## src/rtl/sum_mult_engine.sv

```systemverilog
// Sums every positive integer below n that is a multiple of a or b, with common
// multiples counted once, by merging two ascending multiple streams.
module sum_mult_engine #(
    parameter int N_W   = 16,
    parameter int ACC_W = 32,
    parameter int CNT_W = 16
) (
    input  logic             clk,
    input  logic             rst_n,
    input  logic             start,
    input  logic [N_W-1:0]   n,
    input  logic [N_W-1:0]   a,
    input  logic [N_W-1:0]   b,
    output logic             busy,
    output logic             done,
    output logic [ACC_W-1:0] result,
    output logic [CNT_W-1:0] terms,
    output logic             ovf
);

    typedef enum logic [1:0] {S_IDLE, S_LOAD, S_RUN, S_DONE} state_t;

    // The widened sum exposes every bit lost when a term wider than acc is added.
    localparam int SUM_W = ((ACC_W > N_W + 1) ? ACC_W : N_W + 1) + 1;

    state_t             state_q, state_d;
    logic [N_W-1:0]     n_q, n_d, a_q, a_d, b_q, b_d;
    logic [N_W:0]       ma_q, ma_d, mb_q, mb_d;
    logic [ACC_W-1:0]   acc_q, acc_d, result_q, result_d;
    logic [CNT_W-1:0]   cnt_q, cnt_d, terms_q, terms_d;
    logic               ovf_q, ovf_d;

    logic               live_a, live_b, take_a, take_b;
    logic [N_W:0]       term;
    logic [SUM_W-1:0]   acc_sum;
    logic [CNT_W:0]     cnt_sum;

    always_comb begin
        // NOTE: every always_comb output gets a default first so no path infers a latch.
        state_d  = state_q;
        n_d      = n_q;
        a_d      = a_q;
        b_d      = b_q;
        ma_d     = ma_q;
        mb_d     = mb_q;
        acc_d    = acc_q;
        cnt_d    = cnt_q;
        ovf_d    = ovf_q;
        result_d = result_q;
        terms_d  = terms_q;

        live_a  = (a_q != '0) && (ma_q < {1'b0, n_q});
        live_b  = (b_q != '0) && (mb_q < {1'b0, n_q});
        // Equal heads are taken from both streams at once, which removes the double count.
        take_a  = live_a && (!live_b || (ma_q <= mb_q));
        take_b  = live_b && (!live_a || (mb_q <= ma_q));
        term    = take_a ? ma_q : mb_q;
        acc_sum = SUM_W'(acc_q) + SUM_W'(term);
        cnt_sum = {1'b0, cnt_q} + (CNT_W + 1)'(1);

        case (state_q)
            S_IDLE: begin
                if (start) begin
                    n_d     = n;
                    a_d     = a;
                    b_d     = b;
                    state_d = S_LOAD;
                end
            end
            S_LOAD: begin
                ma_d    = {1'b0, a_q};
                mb_d    = {1'b0, b_q};
                acc_d   = '0;
                cnt_d   = '0;
                ovf_d   = 1'b0;
                state_d = S_RUN;
            end
            S_RUN: begin
                if (!live_a && !live_b) begin
                    result_d = acc_q;
                    terms_d  = cnt_q;
                    state_d  = S_DONE;
                end else begin
                    acc_d = acc_sum[ACC_W-1:0];
                    cnt_d = cnt_sum[CNT_W-1:0];
                    if ((|acc_sum[SUM_W-1:ACC_W]) || cnt_sum[CNT_W]) begin
                        ovf_d = 1'b1;
                    end
                    if (take_a) ma_d = ma_q + {1'b0, a_q};
                    if (take_b) mb_d = mb_q + {1'b0, b_q};
                end
            end
            S_DONE:  state_d = S_IDLE;
            default: state_d = S_IDLE;
        endcase
    end

    // NOTE: state is updated with non-blocking assignments only, and every register
    // (working regs included) is cleared by reset so an aborted run leaves nothing behind.
    always_ff @(posedge clk or negedge rst_n) begin
        if (!rst_n) begin
            state_q  <= S_IDLE;
            n_q      <= '0;
            a_q      <= '0;
            b_q      <= '0;
            ma_q     <= '0;
            mb_q     <= '0;
            acc_q    <= '0;
            cnt_q    <= '0;
            ovf_q    <= 1'b0;
            result_q <= '0;
            terms_q  <= '0;
        end else begin
            state_q  <= state_d;
            n_q      <= n_d;
            a_q      <= a_d;
            b_q      <= b_d;
            ma_q     <= ma_d;
            mb_q     <= mb_d;
            acc_q    <= acc_d;
            cnt_q    <= cnt_d;
            ovf_q    <= ovf_d;
            result_q <= result_d;
            terms_q  <= terms_d;
        end
    end

    assign busy   = (state_q == S_LOAD) || (state_q == S_RUN);
    assign done   = (state_q == S_DONE);
    assign result = result_q;
    assign terms  = terms_q;
    assign ovf    = ovf_q;

endmodule
```

## config.mk

```make
export PLATFORM = asap7
export DESIGN_NAME = sum_mult_engine
export DESIGN_NICKNAME = d
export VERILOG_FILES = /design/src/rtl/sum_mult_engine.sv
export SDC_FILE = /design/constraint.sdc
export NUM_CORES = 1
export LEC_CHECK = 0
export BUFFER_PORTS_ARGS = -buffer_cell BUFx2_ASAP7_75t_R
export CORE_UTILIZATION = 45
export CORNER = WC
export CTS_BUF_LIST = BUFx16f_ASAP7_75t_R
export CTS_CLUSTER_SIZE = 10
export DETAILED_ROUTE_END_ITERATION = 12
export GPL_TIMING_DRIVEN = 0
export HOLD_SLACK_MARGIN = 12.0
export PLACE_DENSITY_LB_ADDON = 0.15
export SLEW_MARGIN = 20
export SYNTH_ARGS = -nofsm -noshare
export SYNTH_HDL_FRONTEND = slang
export SYNTH_SLANG_ARGS = --single-unit
```

## constraint.sdc

```tcl
# times in ps, capacitances in fF
create_clock -name clk -period 2460 [get_ports clk]
set_input_delay 0 -clock clk [delete_from_list [all_inputs] [get_ports clk]]
set_output_delay 0 -clock clk [all_outputs]
set_load 5 [all_outputs]
```

==> results of run 1 <==
==> power groups by stage <==
stage / registers, mW / clock network, mW / logic [mW]
6_report: 0.136 / 0.0722 / 0.517
5_1_grt: 0.137 / 0.0750 / 0.538
4_1_cts: 0.135 / 0.0726 / 0.514
3_5_place_dp: 0.137 / 0 / 0.500
3_3_place_gp: 0.137 / 0 / 0.496
2_1_floorplan: 0.130 / 0 / 0.427
==> what timing repair did <==
item	in CTS	in global routing
hold buffers	159	0
hold endpoints to repair	149	0
endpoints found under the setup margin	0	0
setup buffers	0	0
==> final cells by class <==
type                       count  area share
tie                          181     0.03393
timing repair buffer         263     0.08710
buffer                       110     0.03643
sequential                   181      0.2941
clock buffer                  17     0.02337
inverter                     178     0.03355
tap                          152     0.01900
clock inverter                14    0.007873
multi-input combinational   1028      0.4647
==> state kept, by name (all words and copies together), names as in the netlist, 16 cells and up <==
signal and cells:
acc_q 32, result 32, ma_q 17, mb_q 17, a_q 16, b_q 16
cnt_q 16, n_q 16, terms 16
==> cell usage in the layout, fill, tap and decap left out, types with 10 or more instances in the layout <==
| cell type | instances |
|---|---|
| NOR2x1 | 86 |
| INVx1 | 175 |
| OR3x1 | 56 |
| AND2x2 | 50 |
| AND4x1 | 32 |
| AO21x1 | 199 |
| XNOR2x2 | 27 |
| AND5x1 | 10 |
| BUFx3 | 11 |
| OR4x1 | 35 |
| MAJx2 | 46 |
| OA21x2 | 55 |
| BUFx16f | 18 |
| OA211x2 | 42 |
| OAI21x1 | 30 |
| OR2x2 | 28 |
| FAx1 | 11 |
| AO22x1 | 34 |
| AO221x1 | 20 |
| DFFASRHQNx1 | 181 |
| AOI21x1 | 35 |
| XOR2x2 | 15 |
| AND3x1 | 88 |
| NAND2x1 | 68 |
| TIEHIx1 | 181 |
| BUFx2 | 351 |
==> metal layers <==
metal	wire, um	share of wire
M5	113	0.021
M7	1	0.00019
M4	453	0.086
M6	3	0.00057
M3	2774	0.53
M2	1911	0.36
==> synth_stat cells (42+ instances only) <==
cell type and count:
INVx1 175, OA21x2 55, AO21x1 199, OR3x1 56, BUFx2 93, MAJx2 46, OA211x2 42, NOR2x1 86
DFFASRHQNx1 181, AND2x2 50, AND3x1 88, NAND2x1 68
==> tightest hold or removal path, stage by stage <==
cell and delay, ps:
BUFx2 23, BUFx2 26, BUFx2 26, AO21x1 29, BUFx2 27
==> kinds of logic (layout without fill, tap and decap cells) <==
family / after synthesis / after routing / share of synthesized area
buffers and inverters: 288 / 582 / 0.08443
adder cells (fa/ha/maj): 57 / 57 / 0.04282
other: 1 / 181 / 0.0002261
AND/OR/NAND/NOR: 473 / 473 / 0.2267
flip-flops: 181 / 181 / 0.3547
XOR/XNOR: 45 / 45 / 0.03754
AO/OA/AOI/OAI: 453 / 453 / 0.2536
==> worst paths after layout <==
check	cells past startpoint	end	from
setup / recovery	22	acc_q[28]$_DFFE_PN0P_	mb_q[13]$_DFFE_PN0P_
max in group asynchronous	8	acc_q[11]$_DFFE_PN0P_	rst_n
min in group asynchronous	6	b_q[4]$_DFFE_PN0P_	rst_n
hold reg to reg	1	terms[1]$_DFFE_PN0P_	terms[1]$_DFFE_PN0P_
setup reg to reg	22	acc_q[28]$_DFFE_PN0P_	mb_q[13]$_DFFE_PN0P_
hold / removal	5	b_q[5]$_DFFE_PN0P_	b[5]
==> stage by stage <==
step                worst slack, ps  hold WS, ps  cell area [um2]  power (mW)  utilization
floorplan                      1365       -28.25            201.3      0.5568            -
global placement               1273        36.15            213.1      0.6326       0.5021
detailed placement             1272        18.16            214.4      0.6368       0.5052
CTS                            1258        12.02            233.3      0.7221       0.5498
global route                   1225        12.24            233.3      0.7510       0.5498
finish                         1260        14.33            233.3      0.7247       0.5498
==> impl_metrics.csv, run 1 <==
group,metric,value,unit
setup_path,cp_cell_sequence,"BUFx3, XOR2x2, OR4x1, INVx2, AND5x2, AOI211x1, AND3x2, BUFx3, OR3x1, OA21x2, FAx1, NOR2x1, OA211x2, AO21x1, OA221x2, OA211x2, AO21x1, NAND2x1, AO21x1, BUFx3, OA211x2, AO21x1",
sta,skew,13.72,ps
sta,slew_viol_final,0,
layout,multiInputGateArea,108.4,um2
global_route,use_m4,0.02832,
global_route,grt_pass1_wl,7.914,mm
synth,ys_async_sr_fraction,1.000,
route,firstDrtPassIters,4,
setup_path,worst-path-max-fanout,10,
sta,achievable-frequency,833.3,MHz
floorplan,die_area,516.7,um2
synth,ys_warn_count,1,
run,max-cap-violations,0,
clocking,cts_max_level,4,
route,route.vias.total,16090,
clocking,ctsLongestPathBuffers,2,
clocking,clkTransAtPathRegs,20,ps
global_route,top_usage_layer,"M2",
clocking,cts-buffers-inserted,17,
synth,synthTopCellsByArea,"DFFASRHQNx1, AO21x1, AND3x1",
power,switching_power,331.6,uW
synth,synth.avg_cell_area,0.1291,um2
layout,nFillCells,2321,
sta,setup_viol,0,
setup_path,worstPathRequired,2513,ps
floorplan,coreArea,424.4,um2
floorplan,start_util,0.4557,
setup_path,critPathTopFamily,"compound AO/OA/AOI/OAI gates",
status,status,"complete, no violations",
synth,synth.top_cell.area_share,0.3547,
layout,drive_gt1_frac,0.3514,
floorplan,die_y,22.73,um
sta,rsz0062_at_grt,"no",
sta,worst-slew-pin-transition,169.9,ps
setup_path,crit_buf_inv,4,
clocking,cts-root-buf,"BUFx16f",
layout,fin_cells,2124,
power,internal_power,390.9,uW
placement,placement.io_buffers,101,
sta,fin_crit,1200,ps
synth,synth_top_cell_by_area,"DFFASRHQNx1",
global_route,first_global_vias,14310,
min_path,min_path_type,"in2reg",
synth,synth_seq_area_share,0.3547,
sta,fin_tns_setup,0,ps
floorplan,ios,102,
sta,post-route-period-util,0.4878,
power,p_clk_frac,0.100,
placement,dp.cells,1934,
power,swShare,0.4575,
layout,layout.nets,2022,
layout,syn_to_final_growth,20.64,%
setup_path,critPathKind,"reg2reg",
setup_path,cp.arrival,1253,ps
layout,n_antenna_cell,0,
clocking,cts.sinks,181,
global_route,m3_usage,0.2729,
global_route,grt_overflow,0,
synth,ys_types,49,
floorplan,core.rowCount,76,
placement,dp_hpwl,4.007,mm
route,routedWlPerCell,2.476,um
setup_path,reg2reg_setup_slack,1260,ps
power,comb_power_share,0.713,
global_route,global_route.usage.m2,0.2800,
synth,synth_cells,1498,
global_route,grt_max_degree,56,
setup_path,crit_path_end_kind,"flip-flop",
sta,slew_headroom,0.4691,
route,via_per_inst,7.573,
power,power_leakage,2295,nW
floorplan,die_w,22.73,um
route,postRouteWirelength,5.259,mm
setup_path,crit_top_cell,"AO21x1",
synth,ys.flop_type,"DFFASRHQNx1",
sta,hold_violations,0,
route,antenna_left,0,
synth,synth_seq_cells,181,
clocking,insertion_delay,94,ps
power,power_density,3106,nW/um2
setup_path,critPathLaunchType,"flip-flop",
global_route,grt_usage,0.1250,
power,ir_drop,1.227,mV
route,route.detailed.drc,0,
clocking,cts_tree,"built",
route,drtIter0Drc,348,
setup_path,max_stage_delay,107,ps
synth,synthesis.area,193.4,um2
placement,gp_congestion,0.6099,
power,power_frac_seq,0.187,
layout,regArea,68.61,um2
setup_path,cp_slowest_cell,"DFFASRHQNx1",
Note: power is estimated with default switching activity, not from simulation.
==> run 2, diff against run 1 <==
--- a/config.mk
+++ b/config.mk
@@ -5,6 +5,7 @@
 export SDC_FILE = /design/constraint.sdc
 export NUM_CORES = 1
 export LEC_CHECK = 0
+export ABC_AREA = 1
 export BUFFER_PORTS_ARGS = -buffer_cell BUFx2_ASAP7_75t_R
 export CORE_UTILIZATION = 45
 export CORNER = WC
==> constraint.sdc (replaced) <==
# times in ps, capacitances in fF
create_clock -name clk -period 980 [get_ports clk]
set_input_delay 0 -clock clk [delete_from_list [all_inputs] [get_ports clk]]
set_output_delay 0 -clock clk [all_outputs]
set_load 5 [all_outputs]
==> impl_metrics.csv, run 2 <==
group,metric,value,unit
status,status,"complete, no violations",
min_path,hp-start,"n[0]",
placement,post-place-ws,-79.63,ps
clocking,insertion_delay,93,ps
setup_path,reg2reg_setup_slack,49,ps
setup_path,cp.arrival,982,ps
global_route,grt_pass1_wl,7.005,mm
synth,synth_seq_cells,181,
synth,ys_types,42,
synth,ys.flop_type,"DFFASRHQNx1",
run,max-cap-violations,0,
layout,fin_cells,2239,
floorplan,die_area,534.1,um2
sta,rsz0062_at_grt,"no",
global_route,grt_overflow,0,
setup_path,critPathLaunch,"mb_q[13]$_DFFE_PN0P_",
route,drtIter0Drc,266,
setup_path,critPathLaunchType,"flip-flop",
power,power_density,6953,nW/um2
floorplan,die_w,23.11,um
clocking,cts-buffers-inserted,17,
synth,synth.avg_cell_area,0.1270,um2
setup_path,worstPathRequired,1031,ps
floorplan,coreArea,437.8,um2
clocking,cts.sinks,181,
layout,nFillCells,2401,
route,routedWlPerCell,1.996,um
global_route,grt_max_degree,55,
layout,n_antenna_cell,0,
layout,layout.nets,2134,
synth,ys_async_sr_fraction,1.000,
sta,skew,14.08,ps
synth,synth_top_cell_by_area,"DFFASRHQNx1",
global_route,first_global_vias,13770,
sta,achievable-frequency,1074,MHz
synth,synthesis.area,200.5,um2
route,antenna_left,0,
layout,drive_gt1_frac,0.3060,
clocking,cts_tree,"built",
setup_path,critPathKind,"reg2reg",
sta,layout_setup_ws,49.06,ps
synth,synth_seq_area_share,0.3421,
power,ir_drop,2.490,mV
route,via_per_inst,6.539,
route,postRouteWirelength,4.470,mm
route,route.detailed.drc,0,
setup_path,r2r-start,"mb_q[13]$_DFFE_PN0P_",
synth,synth_cells,1579,
synth,synth.top_cell.area_share,0.3421,
floorplan,core.rowCount,77,
min_path,min_path_type,"in2reg",
placement,placement.io_buffers,101,
sta,post-route-period-util,0.9499,
clocking,cts_max_level,4,
layout,final_common_cell,"BUFx2",
sta,setup_viol,0,
floorplan,ios,102,
synth,yosysMostFrequentCell,"NOR2x1",
global_route,grt_usage,0.1044,
synth,synth_commonest_cells,"NOR2x1, INVx1, AO21x1, DFFASRHQNx1, NAND2x1",
sta,slew_headroom,0.5658,
power,power_leakage,2508,nW
layout,syn_to_final_growth,21.46,%
synth,ys_warn_count,1,
sta,fin_crit,930.9,ps
clocking,cts-root-buf,"BUFx16f",
setup_path,crit_path_end_kind,"flip-flop",
clocking,ctsLongestPathBuffers,2,
layout,final_cell_mix,"BUFx2, NOR2x1, INVx1",
clocking,clkTransAtPathRegs,20,ps
placement,gp_congestion,0.5701,
layout,finish.utilization,0.5563,
placement,dp_hpwl,3.511,mm
synth,synthTopCellsByArea,"DFFASRHQNx1, NOR2x1, AO21x1",
sta,hold_violations,0,
sta,slew_viol_final,0,
setup_path,worst-path-max-fanout,10,
sta,whs,15.92,ps
floorplan,start_util,0.4580,
sta,worst-slew-pin-transition,139.0,ps
route,firstDrtPassIters,4,
floorplan,die_y,23.11,um
placement,dp.cells,2017,
route,route.vias.total,14640,
run 2: cell types whose count changed after synthesis, sizes merged, moves of 37 or more:
cell	previous run	this run
AOI21	35	74
XOR2	15	52
MAJ	46	4
NAND2	69	146
AND3	89	25
OR3	56	9
OAI21	30	101
INV	178	230
NOR2	86	272
run 2: repair_timing:
| item | in CTS | in global routing |
|---|---|---|
| hold endpoints to repair | 185 | 19 |
| resized for setup | 2 | 3 |
| endpoints found under the setup margin | 13 | 10 |
| hold buffers | 147 | 17 |
| pin swaps | 2 | 3 |
| setup buffers | 12 | 12 |
run 2: stage by stage:
step,total power [mW],instance area (um2),TNS [ps]
2_1_floorplan,1.312,208.4,0
3_3_place_gp,1.448,220.3,-481.6
3_5_place_dp,1.460,221.7,-583.8
4_1_cts,1.682,240.9,0
5_1_grt,1.766,243.6,0
6_report,1.694,243.6,0
run 2: final cells by class:
| class | count | area, um2 | area share |
|---|---|---|---|
| timing repair buffer | 294 | 22.89 | 0.09397 |
| sequential | 181 | 68.61 | 0.2817 |
| buffer | 101 | 8.996 | 0.03693 |
| multi-input combinational | 1066 | 112.7 | 0.4627 |
| clock inverter | 15 | 2.143 | 0.008799 |
| tap | 154 | 4.491 | 0.01844 |
| clock buffer | 17 | 5.453 | 0.02239 |
| tie | 181 | 7.917 | 0.03250 |
| inverter | 230 | 10.37 | 0.04256 |
run 2: metal layers:
| metal | vias to the layer above | wire length [um] | global-route usage |
|---|---|---|---|
| M3 | 607 | 2365 | 0.2264 |
| M2 | 8174 | 1728 | 0.2316 |
| M1 | 5782 | - | - |
| M4 | 77 | 287 | 0.02378 |
| M7 | - | 0 | 0 |
| M5 | 0 | 89 | 0.02421 |
| M6 | 0 | 0 | 0 |
run 2: worst paths after layout:
| path | endpoint | depth (start not counted) |
|---|---|---|
| setup / recovery | acc_q[18]$_DFFE_PN0P_ | 23 |
| hold / removal | n_q[0]$_DFFE_PN0P_ | 5 |
| setup reg to reg | acc_q[18]$_DFFE_PN0P_ | 23 |
| hold reg to reg | cnt_q[13]$_DFFE_PN0P_ | 1 |
| max in group asynchronous | a_q[8]$_DFFE_PN0P_ | 8 |
| min in group asynchronous | result[15]$_DFFE_PN0P_ | 6 |
run 2: power by group:
| part | total [mW] | internal (mW) | switching [mW] |
|---|---|---|---|
| Clock | 0.181 | 0.101 | 0.0800 |
| Combinational | 1.23 | 0.525 | 0.701 |
| Sequential | 0.285 | 0.227 | 0.0575 |
run 2: worst max-delay path, cell delays in order, from the launching register on:
cell         delay [ps]
DFFASRHQNx1         110
BUFx2                46
XOR2x2               50
NOR2x1               21
NAND2x2              27
NOR2x2               29
NAND3x1              36
AND2x2               41
NAND2x2              33
NAND2x2              33
BUFx6f               41
NOR2x1               27
OAI21x1              31
INVx1                27
FAx1                 46
INVx1                33
NAND3x1              37
OAI21x1              35
NAND2x2              37
AO21x1               43
OAI21x1              29
NAND2x1              34
NAND2x1              24
OAI21x1              14
run 2: cells by family (layout without fill, tap and decap cells):
family / Yosys count / in the layout / share of synthesized area
adder cells (fa/ha/maj): 15 / 15 / 0.01381
AND/OR/NAND/NOR: 541 / 541 / 0.2558
AO/OA/AOI/OAI: 433 / 433 / 0.2297
other: 1 / 181 / 0.0002181
buffers and inverters: 331 / 657 / 0.09618
flip-flops: 181 / 181 / 0.3421
XOR/XNOR: 77 / 77 / 0.06216
